[src/rtl/axis_zmod_adc_pkg.sv]
// Shared constants and helpers for the Zmod ADC decimating capture core.
package axis_zmod_adc_pkg;

  localparam int unsigned DEC_CFG_WIDTH = 4;

  // Accumulator must hold 2^dec_log2_max full-scale samples without wrapping.
  function automatic int unsigned acc_width(input int unsigned data_width,
                                            input int unsigned dec_log2_max);
    return data_width + dec_log2_max;
  endfunction

  // Each AXIS beat carries two channel lanes, B upper and A lower.
  function automatic int unsigned lane_width(input int unsigned tdata_width);
    return tdata_width / 2;
  endfunction

  // Largest positive two's-complement code for a w-bit sample.
  function automatic int max_code(input int unsigned w);
    return (1 << (w - 1)) - 1;
  endfunction

  // Most negative two's-complement code for a w-bit sample.
  function automatic int min_code(input int unsigned w);
    return -(1 << (w - 1));
  endfunction

endpackage

[src/rtl/axis_zmod_adc_acc.sv]
// One channel of the boxcar averager: accumulate, arithmetic-shift on the last sample, restart.
module axis_zmod_adc_acc
  import axis_zmod_adc_pkg::*;
#(
  parameter int unsigned DATA_WIDTH   = 14,
  parameter int unsigned DEC_LOG2_MAX = 8
) (
  input  logic                            aclk,
  input  logic                            areset,
  input  logic                            enable,
  input  logic                            last,
  input  logic        [DEC_CFG_WIDTH-1:0] shift,
  input  logic signed [DATA_WIDTH-1:0]    sample,
  output logic signed [DATA_WIDTH-1:0]    result_c
);

  localparam int unsigned ACC_WIDTH = acc_width(DATA_WIDTH, DEC_LOG2_MAX);

  logic signed [ACC_WIDTH-1:0] acc;
  logic signed [ACC_WIDTH-1:0] sum_c;
  logic signed [ACC_WIDTH-1:0] shifted_c;

  // The block's last sample is folded in combinationally so the result is ready on that same cycle.
  assign sum_c     = acc + ACC_WIDTH'(sample);
  assign shifted_c = sum_c >>> shift;
  assign result_c  = DATA_WIDTH'(shifted_c);

  // Running sum; cleared while disabled and restarted from zero after each block.
  always_ff @(posedge aclk or posedge areset) begin
    if (areset) begin
      acc <= '0;
    end else if (!enable || last) begin
      acc <= '0;
    end else begin
      acc <= sum_c;
    end
  end

endmodule

[src/rtl/axis_zmod_adc_dec.sv]
// Zmod ADC DDR capture, per-channel 2^N boxcar decimation and AXI4-Stream output with sticky status.
module axis_zmod_adc_dec
  import axis_zmod_adc_pkg::*;
#(
  parameter int unsigned ADC_DATA_WIDTH   = 14,
  parameter int unsigned AXIS_TDATA_WIDTH = 32,
  parameter int unsigned DEC_LOG2_MAX     = 8
) (
  input  logic                        aclk,
  input  logic                        areset,
  input  logic [ADC_DATA_WIDTH-1:0]   adc_data,
  input  logic                        cfg_enable,
  input  logic [DEC_CFG_WIDTH-1:0]    cfg_dec_log2,
  input  logic                        cfg_clr,
  input  logic                        m_axis_tready,
  output logic                        m_axis_tvalid,
  output logic [AXIS_TDATA_WIDTH-1:0] m_axis_tdata,
  output logic                        sts_overflow,
  output logic [1:0]                  sts_overrange
);

  localparam int unsigned LANE_WIDTH = lane_width(AXIS_TDATA_WIDTH);
  localparam int unsigned CNT_WIDTH  = DEC_LOG2_MAX + 1;

  logic        [ADC_DATA_WIDTH-1:0] iddr_q1;
  logic        [ADC_DATA_WIDTH-1:0] iddr_q2;
  logic signed [ADC_DATA_WIDTH-1:0] cap_a;
  logic signed [ADC_DATA_WIDTH-1:0] cap_b;
  logic signed [ADC_DATA_WIDTH-1:0] res_a_c;
  logic signed [ADC_DATA_WIDTH-1:0] res_b_c;
  logic        [CNT_WIDTH-1:0]      cnt;
  logic        [CNT_WIDTH-1:0]      cnt_mask_c;
  logic        [DEC_CFG_WIDTH-1:0]  n_lat;
  logic        [DEC_CFG_WIDTH-1:0]  n_cfg_c;
  logic        [DEC_CFG_WIDTH-1:0]  n_c;
  logic                             last_c;
  logic                             load_c;
  logic                             drop_c;
  logic        [1:0]                hit_c;

  // Same-edge-pipelined DDR input per bit: rising data re-registered so both halves emerge on one rising edge.
  for (genvar i = 0; i < ADC_DATA_WIDTH; i++) begin : g_iddr
    logic rise_r;
    logic fall_r;
    logic q1_r;
    logic q2_r;

    // Rising-edge capture plus the pipeline stage aligning Q1 with Q2.
    always_ff @(posedge aclk) begin
      rise_r <= adc_data[i];
      q1_r   <= rise_r;
      q2_r   <= fall_r;
    end

    // Falling-edge capture of channel B.
    always_ff @(negedge aclk) begin
      fall_r <= adc_data[i];
    end

    assign iddr_q1[i] = q1_r;
    assign iddr_q2[i] = q2_r;
  end

  // Cap stage: one register on aclk between the IDDR outputs and the datapath.
  always_ff @(posedge aclk) begin
    cap_a <= iddr_q1;
    cap_b <= iddr_q2;
  end

  // Exponent is taken live from the config on a block's first sample and held for the rest of it.
  assign n_cfg_c    = (cfg_dec_log2 > DEC_CFG_WIDTH'(DEC_LOG2_MAX)) ?
                      DEC_CFG_WIDTH'(DEC_LOG2_MAX) : cfg_dec_log2;
  assign n_c        = (cnt == '0) ? n_cfg_c : n_lat;
  assign cnt_mask_c = (CNT_WIDTH'(1) << n_c) - CNT_WIDTH'(1);
  assign last_c     = cfg_enable && (cnt == cnt_mask_c);

  // Shared sample counter and exponent latch for both channels.
  always_ff @(posedge aclk or posedge areset) begin
    if (areset) begin
      cnt   <= '0;
      n_lat <= '0;
    end else if (!cfg_enable) begin
      cnt <= '0;
    end else begin
      if (cnt == '0) begin
        n_lat <= n_cfg_c;
      end
      cnt <= last_c ? '0 : cnt + CNT_WIDTH'(1);
    end
  end

  axis_zmod_adc_acc #(
    .DATA_WIDTH   (ADC_DATA_WIDTH),
    .DEC_LOG2_MAX (DEC_LOG2_MAX)
  ) u_acc_a (
    .aclk     (aclk),
    .areset   (areset),
    .enable   (cfg_enable),
    .last     (last_c),
    .shift    (n_c),
    .sample   (cap_a),
    .result_c (res_a_c)
  );

  axis_zmod_adc_acc #(
    .DATA_WIDTH   (ADC_DATA_WIDTH),
    .DEC_LOG2_MAX (DEC_LOG2_MAX)
  ) u_acc_b (
    .aclk     (aclk),
    .areset   (areset),
    .enable   (cfg_enable),
    .last     (last_c),
    .shift    (n_c),
    .sample   (cap_b),
    .result_c (res_b_c)
  );

  assign load_c = last_c && (!m_axis_tvalid || m_axis_tready);
  assign drop_c = last_c && m_axis_tvalid && !m_axis_tready;

  // Output register: a stalled beat is never overwritten; a result arriving during a stall is dropped.
  always_ff @(posedge aclk or posedge areset) begin
    if (areset) begin
      m_axis_tvalid <= 1'b0;
      m_axis_tdata  <= '0;
    end else if (load_c) begin
      m_axis_tvalid <= 1'b1;
      m_axis_tdata  <= {LANE_WIDTH'(res_b_c), LANE_WIDTH'(res_a_c)};
    end else if (m_axis_tready) begin
      m_axis_tvalid <= 1'b0;
    end
  end

  assign hit_c[0] = cfg_enable && ((32'(cap_a) == max_code(ADC_DATA_WIDTH)) ||
                                   (32'(cap_a) == min_code(ADC_DATA_WIDTH)));
  assign hit_c[1] = cfg_enable && ((32'(cap_b) == max_code(ADC_DATA_WIDTH)) ||
                                   (32'(cap_b) == min_code(ADC_DATA_WIDTH)));

  // Sticky status; a new set event overrides a simultaneous clear.
  always_ff @(posedge aclk or posedge areset) begin
    if (areset) begin
      sts_overflow  <= 1'b0;
      sts_overrange <= 2'b00;
    end else begin
      sts_overflow  <= drop_c | (sts_overflow & ~cfg_clr);
      sts_overrange <= hit_c | (sts_overrange & {2{~cfg_clr}});
    end
  end

endmodule

[config.mk]
export PLATFORM = ihp-sg13g2
export DESIGN_NAME = axis_zmod_adc_dec
export DESIGN_NICKNAME = d
export VERILOG_FILES = /design/src/rtl/axis_zmod_adc_pkg.sv /design/src/rtl/axis_zmod_adc_acc.sv /design/src/rtl/axis_zmod_adc_dec.sv
export SDC_FILE = /design/constraint.sdc
export NUM_CORES = 1
export LEC_CHECK = 0
export ABC_AREA = 1
export BUFFER_PORTS_ARGS = -buffer_cell sg13g2_buf_4
export CAP_MARGIN = 0
export CELL_PAD_IN_SITES_DETAIL_PLACEMENT = 1
export CELL_PAD_IN_SITES_GLOBAL_PLACEMENT = 2
export CORE_UTILIZATION = 39
export DETAILED_ROUTE_END_ITERATION = 8
export HOLD_SLACK_MARGIN = 0.1
export PLACE_DENSITY_LB_ADDON = 0.1
export SLEW_MARGIN = 0
export SYNTH_ARGS = -nofsm -noshare
export SYNTH_HDL_FRONTEND = slang
export SYNTH_SLANG_ARGS = --single-unit
[constraint.sdc]
create_clock -name aclk -period 5.77 [get_ports aclk]
set_input_delay 1.154 -clock aclk [delete_from_list [all_inputs] [get_ports aclk]]
set_output_delay 1.154 -clock aclk [all_outputs]
set_load 0.02 [all_outputs]
[ihp-sg13g2_excerpts/config.mk]
# Some lines of ihp-sg13g2/config.mk
# A value set with ?= is a default, which the design's own settings replace.
export DONT_USE_CELLS += \
sg13g2_lgcp_1 \
sg13g2_sighold \
sg13g2_slgcp_1 \
sg13g2_dfrbp_2
export CORE_MARGIN ?= 17.5
export PLACE_DENSITY ?= 0.65
export MIN_ROUTING_LAYER    ?= Metal2
export MAX_ROUTING_LAYER    ?= Metal5
[ihp-sg13g2_excerpts/tech.lef]
# Some lines of ihp-sg13g2/lef/sg13g2_tech.lef
LAYER Metal1
  TYPE ROUTING ;
  DIRECTION HORIZONTAL ;
  PITCH 0.42 ;
  WIDTH 0.16 ;
END Metal1
LAYER Metal2
  TYPE ROUTING ;
  DIRECTION VERTICAL ;
  PITCH 0.48 ;
  WIDTH 0.20 ;
END Metal2
LAYER Metal3
  TYPE ROUTING ;
  DIRECTION HORIZONTAL ;
  PITCH 0.42 ;
  WIDTH 0.20 ;
END Metal3
LAYER Metal4
  TYPE ROUTING ;
  DIRECTION VERTICAL ;
  PITCH 0.48 ;
  WIDTH 0.20 ;
END Metal4
LAYER Metal5
  TYPE ROUTING ;
  DIRECTION HORIZONTAL ;
  PITCH 0.42 ;
  WIDTH 0.20 ;
END Metal5
# Some lines of ihp-sg13g2/lef/sg13g2_stdcell.lef
SITE CoreSite
  CLASS CORE ;
  SIZE 0.48 BY 3.78 ;
END CoreSite
[ihp-sg13g2_excerpts/setRC.tcl]
# Some lines of ihp-sg13g2/setRC.tcl
# kohm/um and pF/um, for estimates until the routed wires are extracted.
set_layer_rc -layer Metal2 -resistance 2.53519E-03 -capacitance 1.69121E-04
set_layer_rc -layer Metal3 -resistance 1.54329E-03 -capacitance 1.82832E-04
set_layer_rc -layer Metal4 -resistance 6.31424E-04 -capacitance 1.66454E-04
set_layer_rc -layer Metal5 -resistance 6.84051E-04 -capacitance 8.57431E-05
set_wire_rc -signal -resistance 2.07259E-03 -capacitance 1.73072E-04
set_wire_rc -clock -resistance 2.48603E-03 -capacitance 1.44812E-04
[ihp-sg13g2_excerpts/cells.lib]
/* Parts of the Liberty data used for synthesis and timing (excerpt, values as in the source). It
   holds, for a selection of cell families, the type with the most total area after synthesis (run
   1). Other cells, attributes and tables are omitted. */
/* ihp-sg13g2/lib/sg13g2_stdcell_typ_1p20V_25C.lib */
library (sg13g2_stdcell_typ_1p20V_25C) {
  delay_model : table_lookup;
  capacitive_load_unit (1,pf);
  leakage_power_unit : "1pW";
  time_unit : "1ns";
  voltage_unit : "1V";
  nom_temperature : 25;
  nom_voltage : 1.2;
  operating_conditions (sg13g2_stdcell_typ_1p20V_25C) {
    process : 1;
    temperature : 25;
    voltage : 1.2;
  }
  cell (sg13g2_dfrbpq_1) {
    area : 48.9888;
    cell_leakage_power : 510.516;
    pin (Q) {
      direction : "output";
      function : "IQ";
      max_capacitance : 0.3;
    }
    pin (CLK) {
      direction : "input";
      capacitance : 0.00276968;
      rise_capacitance : 0.00296935;
      fall_capacitance : 0.00253673;
    }
    pin (D) {
      direction : "input";
      capacitance : 0.00141962;
      rise_capacitance : 0.00140953;
      fall_capacitance : 0.00142972;
    }
    pin (RESET_B) {
      direction : "input";
      capacitance : 0.00508666;
      rise_capacitance : 0.00509659;
      fall_capacitance : 0.00507838;
    }
    ff (IQ,IQN) {
      clear : "RESET_B'";
      clocked_on : "CLK";
      next_state : "D";
    }
  }
  cell (sg13g2_nand2_1) {
    area : 7.2576;
    cell_leakage_power : 81.2456;
    pin (Y) {
      direction : "output";
      function : "!(A*B)";
      max_capacitance : 0.3;
    }
    pin (A) {
      direction : "input";
      capacitance : 0.00288593;
      rise_capacitance : 0.00292764;
      fall_capacitance : 0.00284422;
    }
    pin (B) {
      direction : "input";
      capacitance : 0.00297812;
      rise_capacitance : 0.00309603;
      fall_capacitance : 0.0028602;
    }
  }
  cell (sg13g2_nor2_1) {
    area : 7.2576;
    cell_leakage_power : 82.9235;
    pin (Y) {
      direction : "output";
      function : "!(A+B)";
      max_capacitance : 0.3;
    }
    pin (A) {
      direction : "input";
      capacitance : 0.00304068;
      rise_capacitance : 0.00301218;
      fall_capacitance : 0.00306918;
    }
    pin (B) {
      direction : "input";
      capacitance : 0.00291906;
      rise_capacitance : 0.00299277;
      fall_capacitance : 0.00284534;
    }
  }
}
-- Cells and area after synthesis (run 1), for the excerpt's cell types
- instances and area (library cell ; number ; area of all instances (µm²)):
    dfrbpq_1 ; 173 ; 8475.1
    nand2_1 ; 195 ; 1415.2
    nor2_1 ; 117 ; 849.1
    types not in the excerpt (32) ; 675 ; 6407.7
    total ; 1160 ; 17147.2

==> results.tsv, run 1 <==
metric	value	unit
p_per_area	202	nW/um^2
start_util	39.4	%
worst_slew_pin_slew	0.470	ns
diodes	0	
pwr-share-clk	30.9	%
drv_fanout	1	
port_buffers	58	
routabilityCongestion	0.465	
clock_path_buffers	3	
fp.dieW	245	um
ir_worst_vdd	4180	uV
cts_sinks	173	
via_per_inst	5.62	
end_kind	flip-flop	
path_buf_inv	1	
wirelength	34700	um
clkLatencyLatePin	0.39	ns
wl_per_cell	24.9	um
leakage	1440	nW
hpwl	27800	um
tapCellCount	0	
power_switching	0.00112	W
ys_types	35	
postLayoutCellArea	20200	sq um
rr_startpoint	cnt[3]	
core_region_area	43500	sq um
synth.avg_cell_area	14.8	sq um
cts-resized-gates	0	
path_max_fanout	2	
finalMaxSlewViolations	0	
syn2layout_area_growth	17.6	%
grt_pass1_wl	55300	um
root_buffer	buf_8	
setup_viol	0	
p_total	0.00407	W
cts_hold_buf	0	
grt_pass1_vias	8400	
cp_data_arrival_time	1.22	ns
finClkSkew	0.0201	ns
switching_share	27.5	%
grt_max_degree	17	
yosysWarnings	1	
drt_iter0_drc	343	
place_area	18500	sq um
ys_ff_latch	173	
synth_area_leaders	dfrbpq_1 49%, nand2_1 8.3%, nor2_1 5.0%	
die_area	59900	sq um
tns	0	ns
fp.dieH	245	um
clk_pin_slew	0.03	ns
postRouteAntennaNets	0	
critPathLaunch	adc_data[5]	
drc	0	
layout-drive-gt1-share	13.0	%
power_frac_comb	24.8	%
rows	55	
dr.pass1.iters	4	
maxCapViolations	0	
seqPwrFrac	44.3	%
required	3.15	ns
tritoncts	done	
htree_levels	5	
startpoint_type	primary input	
crit_slowest_cell	buf_4	
fillers	3076	
internal-power	0.00295	W
hold_class	flip-flop to flip-flop	
grt_remaining_overflow	0	
outcome	finished with violations	
cts_buffers	49	
hold_viol_final	0	
synth_top_area_cell	dfrbpq_1	
setup_ws	1.93	ns
slew_headroom	81.2	%
synth_top_cell_area_share	49.4	%
fin_nets	1405	
crit_family	buffers and inverters	
violations	fanout limit	
grt_antenna_before_repair	0	
vias	7830	
critPathKind	primary input to flip-flop	
io_pins	59	
cts_setup_buffers	0	
yosysSeqAreaShare	49.4	%
pre_cts_ws	1.55	ns
rsz0062_at_grt	false	
synthCells	1160	
max_stage_delay	0.07	ns
gr-usage-all-layers	7.97	%
worstHoldStart	g_iddr[1].q1_r	
netlist_area	17100	sq um
holdWs	0.189	ns
path_cells	buf_4	
[Yosys cell counts (all sizes together)]
library cell  count
nand3            81
xor2             22
or2              16
a21oi            78
tiehi             1
nand4            15
nand3b            2
nor4             12
mux2              5
and2             24
o21ai            57
nor2b            22
nor2            123
nand2b           29
dfrbpq          173
xnor2            21
nand2           246
inv             130
buf              48
a21o             18
and3              2
a22oi            19
nor3             16
[power by group through the flow]
stage	sequential (W)	clock [W]	combinational, W
after floorplan	0.00180	0.0000111	0.000761
final	0.00180	0.00126	0.00101
after detailed placement	0.00182	0.0000111	0.00101
after global routing	0.00181	0.00134	0.00115
after global placement	0.00181	0.0000111	0.00101
after CTS	0.00180	0.00128	0.00102
[through the flow]
step / instances / util (%)
6_report: 1394 / 46.4
5_1_grt: 1394 / 46.4
4_1_cts: 1394 / 46.4
3_5_place_dp: 1318 / 42.6
3_3_place_gp: 1318 / 42.6
2_1_floorplan: 1243 / -
[cells in the final DEF (no fill, tap or decap), types with 16 or more instances in the layout]
cell      instances
tiehi            84
nand2_1         195
buf_16           16
buf_1            66
nor2b_1          22
a22oi_1          19
buf_4            58
inv_1           149
xnor2_1          21
dfrbpq_1        173
nor3_1           16
a21oi_1          74
xor2_1           22
nand2_2          51
o21ai_1          57
nor2_1          117
and2_1           24
a21o_1           18
nand2b_1         27
buf_8            33
nand3_1          81
[flip-flops by register name, summed over array words and instances (netlist names)]
name / flops
m_axis_tvalid: 1
u_acc_b.acc: 22
u_acc_a.acc: 22
cap_a: 14
sts_overflow: 1
g_iddr.q1_r: 14
n_lat: 4
g_iddr.rise_r: 14
g_iddr.q2_r: 14
cnt: 9
m_axis_tdata: 28
cap_b: 14
g_iddr.fall_r: 14
sts_overrange: 2
[layer usage]
layer | global-route usage (%) | up-vias | wire length (um) | part of all wire (%)
Metal1 | - | 4229 | - | -
Metal4 | 0 | 0 | 445 | 1.3
Metal5 | 0 | - | 0 | 0
Metal3 | 12.5 | 65 | 14900 | 43
Metal2 | 20.1 | 3536 | 19400 | 56
[logic make-up after synthesis]
kind of cell / count (synthesis) / share of synthesized area [%]
AO/OA/AOI/OAI: 172 / 9.80
XOR/XNOR: 43 / 3.64
buffers and inverters: 178 / 7.51
flip-flops: 173 / 49.4
multiplexers: 5 / 0.529
other: 1 / 0.0423
AND/OR/NAND/NOR: 588 / 29.0
[layout make-up]
| type | count | area (sq um) | area share (%) |
|---|---|---|---|
| tie | 84 | 610 | 3.02 |
| multi-input combinational | 808 | 7380 | 36.6 |
| sequential | 173 | 8480 | 42.0 |
| clock inverter | 27 | 147 | 0.729 |
| inverter | 129 | 737 | 3.65 |
| clock buffer | 50 | 1510 | 7.49 |
| timing repair buffer | 123 | 1310 | 6.51 |
[worst paths after layout]
check                      slack, ns          endpoint  cells after the start
max                             1.93  g_iddr[5].fall_r                      1
min                             0.19          cap_a[1]                      0
max reg2reg                     2.49  m_axis_tdata[21]                     17
min reg2reg                     0.19          cap_a[1]                      0
max in group asynchronous       3.60  m_axis_tdata[27]                      6
min in group asynchronous       1.11    u_acc_a.acc[2]                      2
No activity file was read; power rests on OpenSTA's default activity.
==> run 2: changes to the inputs <==
clock period = 4 ns   (was 5.77 ns; I/O delays follow)
==> results.tsv, run 2 (synthesis gave the netlist of run 1 again) <==
metric	value	unit	change
gr-usage-all-layers	8.09	%	+0.13 points
leakage	1440	nW	about the same
crit_top_cell	nor2_2		
vias	7702		-1.6%
hold_class	flip-flop to flip-flop		
critPathLaunch	cnt[3]		
p_total	0.00589	W	+45%
tns	0	ns	unchanged
crit_slowest_cell	nand4_1		
cts_hold_buf	0		unchanged
fp.dieH	245	um	unchanged
setup_ws	0.898	ns	-1.03 ns
rr_startpoint	cnt[3]		
p_per_area	292	nW/um^2	+45%
largestRegisters	m_axis_tdata x28, u_acc_a.acc x22, u_acc_b.acc x22		
wirelength	35400	um	+2.1%
grt_remaining_overflow	0		unchanged
maxCapViolations	0		unchanged
slew_headroom	82.0	%	+0.70 points
drv_fanout	1		unchanged
min_period	3.10	ns	
end_kind	flip-flop		
grt_pass1_vias	8408		+0.095%
grt_busiest_layer	Metal2		
drt_iter0_drc	404		+18%
root_buffer	buf_8		
hpwl	28700	um	+3.2%
clkLatencyLatePin	0.39	ns	about the same
ir_worst_vdd	6560	uV	+57%
setup_viol	0		unchanged
required	4.25	ns	+1.10 ns
r2r_cells	18		+1
postRouteAntennaNets	0		unchanged
final_common_cell	nand2_1		
finalMaxSlewViolations	0		unchanged
tapCellCount	0		unchanged
layoutNonFillerInstCount	1397		+0.22%
dpl.cell_count	1321		+0.23%
critPathKind	flip-flop to flip-flop		
diodes	0		unchanged
fillers	3074		-0.065%
grt_pass1_wl	55900	um	+1.1%
worstHoldStart	g_iddr[5].q2_r		
worst-path-stages	18		+17
crit_family	simple AND/OR/NAND/NOR gates		
grtUsagemetal2	20.2	%	+0.066 points
wl_per_cell	25.4	um	+1.8%
drc	0		unchanged
grt_antenna_before_repair	0		unchanged
worst_slew_pin_slew	0.453	ns	-0.0176 ns
largest_reg_flops	28		unchanged
cts_buffers	49		unchanged
metal4_usage	0	%	unchanged
path_cells	nor4_2 > nand4_1 > nor2_2 > a21oi_1 > buf_1 > nor2_2 > inv_4 > nor2_2 > xor2_1 > nand3_1 > nor4_1 > nand4_1 > nor2_2 > inv_2 > buf_1 > buf_1 > nor3_1 > a21oi_1		
layout-drive-gt1-share	13.0	%	-0.028 points
fin_crit_sh	77.5	%	
cts-resized-gates	0		unchanged
port_buffers	58		unchanged
io_pins	59		unchanged
tritoncts	done		
start_util	39.4	%	unchanged
multi_input_area	7380	sq um	unchanged
startpoint_type	flip-flop		
max_freq	0.322	GHz	
hold_viol_final	0		unchanged
die_area	59900	sq um	unchanged
min_path_cells	0		unchanged
violations	fanout limit		
rows	55		unchanged
layout_common_cells	195 x nand2_1, 173 x dfrbpq_1, 149 x inv_1		
rsz0062_at_grt	false		
pre_cts_ws	0.826	ns	-0.721 ns
dr.pass1.iters	4		unchanged
cts_sinks	173		unchanged
max_stage_delay	0.29	ns	+0.22 ns
fp.dieW	245	um	unchanged
via_per_inst	5.51		-1.8%
use_metal3	12.9	%	+0.40 points
grt_max_degree	17		unchanged
clk_pin_slew	0.03	ns	about the same
clock_path_buffers	3		unchanged
core_region_area	43500	sq um	unchanged
outcome	finished with violations		
htree_levels	5		unchanged
cts_setup_buffers	0		unchanged
fin_nets	1408		+0.21%
routabilityCongestion	0.483		+3.7%
holdWs	0.180	ns	-0.00953 ns
path_buf_inv	5		+4
syn2layout_area_growth	17.8	%	
largest_register	m_axis_tdata		
seq_area	8480	sq um	unchanged
finClkSkew	0.0226	ns	+0.00249 ns
cp_data_arrival_time	3.35	ns	+2.13 ns
path_max_fanout	8		+6
[run 2: changes by cell type in the layout (fill, tap and decap cells not counted)]
cell	previous run	this run
buf_1	66	69
[run 2: worst paths after layout]
path                              endpoint  slack [ns]
min in group asynchronous           cnt[6]        0.92
min                               cap_b[5]        0.18
max                        m_axis_tdata[5]        0.90
max in group asynchronous  u_acc_b.acc[19]        2.44
min reg2reg                       cap_b[5]        0.18
max reg2reg                m_axis_tdata[5]        0.90
[run 2: through the flow]
stage                     utilization (%)  cell area (sq um)
after global placement               42.6              18500
final                                46.4              20200
after detailed placement             42.6              18500
after global routing                 46.4              20200
after CTS                            46.4              20200
after floorplan                         -              17800
[run 2: report_power, final]
group	internal [W]	total, W	switching, W
combinational	0.000523	0.00146	0.000942
sequential	0.00252	0.00260	0.0000816
clock	0.00121	0.00183	0.000615
total	0.00425	0.00589	0.00164
[run 2: worst register-to-register path, delay by kind of cell (launching register included)]
kind	cells	stage delay (ns)
simple gates	10	1.72
buf+inv	5	0.68
flops	1	0.24
xor+xnor	1	0.13
compound gates	2	0.23
[run 2: metal layers]
| layer | share of wire [%] | wire, um | up-vias |
|---|---|---|---|
| Metal1 | - | - | 4242 |
| Metal2 | 56 | 19900 | 3407 |
| Metal3 | 43 | 15200 | 50 |
| Metal4 | 0.91 | 323 | 3 |
| Metal5 | 0.12 | 43 | - |
[run 2: final cells by class]
type                    instances  area share [%]
inverters                     129            3.65
flip-flops and latches        173            42.0
tie cells                      84            3.02
clock inverters                27           0.728
repair buffers                126            6.61
multi-input cells             808            36.5
clock buffers                  50            7.48
==> run 3: changes to the inputs <==
clock period = 2.9 ns   (was 4 ns; I/O delays follow)
==> results.tsv, run 3 (synthesis gave the netlist of run 1 again) <==
metric	value	unit	change
rows	55		unchanged
layout_common_cells	192 x nand2_1, 165 x dfrbpq_1, 149 x inv_1		
vias	7962		+3.4%
finalMaxSlewViolations	0		unchanged
grt_antenna_before_repair	0		unchanged
p_per_area	400	nW/um^2	+37%
largest_register	m_axis_tdata		
grt_max_degree	17		unchanged
routabilityCongestion	0.471		-2.4%
wl_per_cell	25.4	um	+0.27%
fp.dieH	245	um	unchanged
max_freq	0.378	GHz	+17%
outcome	finished with violations		
drv_fanout	1		unchanged
seq_area	8490	sq um	+0.17%
htree_levels	5		unchanged
maxCapViolations	0		unchanged
slew_headroom	87.2	%	+5.2 points
largest_reg_flops	28		unchanged
grt_pass1_vias	8418		+0.12%
diodes	0		unchanged
fp.dieW	245	um	unchanged
rsz0062_at_grt	true		
tapCellCount	0		unchanged
start_util	39.4	%	unchanged
holdWs	0.189	ns	+0.00898 ns
min_period	2.64	ns	-0.459 ns
clkLatencyLatePin	0.39	ns	about the same
wl_metal2	20300	um	+2.2%
finClkSkew	0.0202	ns	-0.00234 ns
wirelength	36200	um	+2.3%
dr.pass1.iters	4		unchanged
syn2layout_area_growth	19.3	%	
path_max_fanout	3		-5
startpoint_type	flip-flop		
cp_data_arrival_time	2.89	ns	-0.46 ns
cts_sinks	173		unchanged
routed-wl-metal3	15400	um	+1.8%
gr-usage-all-layers	8.18	%	+0.083 points
required	3.14	ns	-1.11 ns
hold_class	flip-flop to flip-flop		
leakage	1420	nW	-1.4%
cts_buffers	49		unchanged
largestRegisters	m_axis_tdata x28, u_acc_a.acc x22, u_acc_b.acc x22		
core_region_area	43500	sq um	unchanged
hpwl	28900	um	+0.65%
drt_iter0_drc	364		-9.9%
root_buffer	buf_8		
die_area	59900	sq um	unchanged
clock_path_buffers	3		unchanged
grt_remaining_overflow	0		unchanged
fin_nets	1437		+2.1%
hold_viol_final	0		unchanged
critPathKind	flip-flop to flip-flop		
crit_slowest_cell	dfrbpq_2		
clk_pin_slew	0.03	ns	about the same
postRouteAntennaNets	0		unchanged
wl_metal4	472	um	+46%
tritoncts	done		
max_stage_delay	0.20	ns	-0.09 ns
io_pins	59		unchanged
layout-drive-gt1-share	14.3	%	+1.4 points
fillers	3064		-0.33%
cts_hold_buf	0		unchanged
path_buf_inv	0		-5
grt_pass1_wl	56400	um	+0.84%
end_kind	flip-flop		
via_per_inst	5.59		+1.3%
multi_input_area	7410	sq um	+0.49%
worst_slew_pin_slew	0.322	ns	-0.130 ns
drc	0		unchanged
port_buffers	58		unchanged
crit_family	simple AND/OR/NAND/NOR gates		
fin_crit_sh	91.1	%	+14 points
violations	fanout limit		
ir_worst_vdd	11200	uV	+70%
setup_viol	0		unchanged
fin_util	47.0	%	+0.63 points
final_common_cell	nand2_1		
## run 3: cell count changes in the layout (fill, tap and decap cells not counted), moves of 4 or more
cell      delta
dfrbpq_2     +8
buf_1       +21
a21oi_2      +4
buf_2        +6
a21oi_1      -4
dfrbpq_1     -8
## run 3: area by class of cell
class,count,share of cell area [%]
clock buffer,49,7.35
multi-input combinational,808,36.2
timing repair buffer,155,7.64
tie,84,2.98
clock inverter,27,0.718
sequential,173,41.5
inverter,129,3.60
## run 3: per-stage QoR
step | setup TNS [ns] | setup WS, ns | total power (W) | cell area (sq um) | instances
after global placement | 0 | 0.226 | 0.00566 | 18600 | 1331
final | 0 | 0.257 | 0.00819 | 20500 | 1425
after floorplan | 0 | 0.574 | 0.00513 | 17800 | 1243
after CTS | 0 | 0.115 | 0.00821 | 20300 | 1406
after global routing | -0.115 | -0.0449 | 0.00864 | 20500 | 1425
after detailed placement | 0 | 0.153 | 0.00567 | 18600 | 1331
## run 3: routing by layer
metal	part of all wire (%)	vias to the layer above	global-route usage, %
Metal4	1.3	2	0.0877
Metal1	-	4292	-
Metal3	43	77	12.6
Metal5	0.0028	-	0
Metal2	56	3591	20.8
## run 3: path summary, 6_finish.rpt
path,to,slack (ns),start,cells past startpoint
setup / recovery,m_axis_tdata[11],0.26,cap_a[1],26
max in group asynchronous,m_axis_tdata[24],1.62,areset,5
setup reg to reg,m_axis_tdata[11],0.26,cap_a[1],26
min in group asynchronous,cnt[2],0.58,areset,2
hold / removal,cap_b[5],0.19,g_iddr[5].q2_r,0
hold reg to reg,cap_b[5],0.19,g_iddr[5].q2_r,0
## run 3: worst reg2reg max path, stage delays in order (launching register included)
cell      delay [ns]
dfrbpq_2        0.20
xnor2_1         0.13
nor2_2          0.08
nand2_2         0.06
nand3_1         0.06
nand3_1         0.13
nand2_2         0.07
nand3_1         0.12
nand2_2         0.05
nand3_1         0.12
nand2_2         0.06
nand3_1         0.12
nand2_2         0.06
nand3_1         0.11
nand2_2         0.05
nand3_1         0.09
nand2_2         0.06
nand3_1         0.09
nand2_2         0.06
xnor2_1         0.16
a21oi_1         0.16
nand2_1         0.06
nand2_1         0.10
a21oi_2         0.11
a21oi_1         0.10
nand2_1         0.06
o21ai_1         0.06
## run 3: timing repair
action / CTS / global route
gates resized for setup: 0 / 16
setup buffers: 0 / 19
setup endpoints to repair: 0 / 37
## run 3: power by group
group | internal [W] | switching (W) | total [W]
Clock | 0.00167 | 0.000855 | 0.00252
Sequential | 0.00348 | 0.000109 | 0.00359
Combinational | 0.000752 | 0.00133 | 0.00208
Total | 0.00590 | 0.00229 | 0.00819
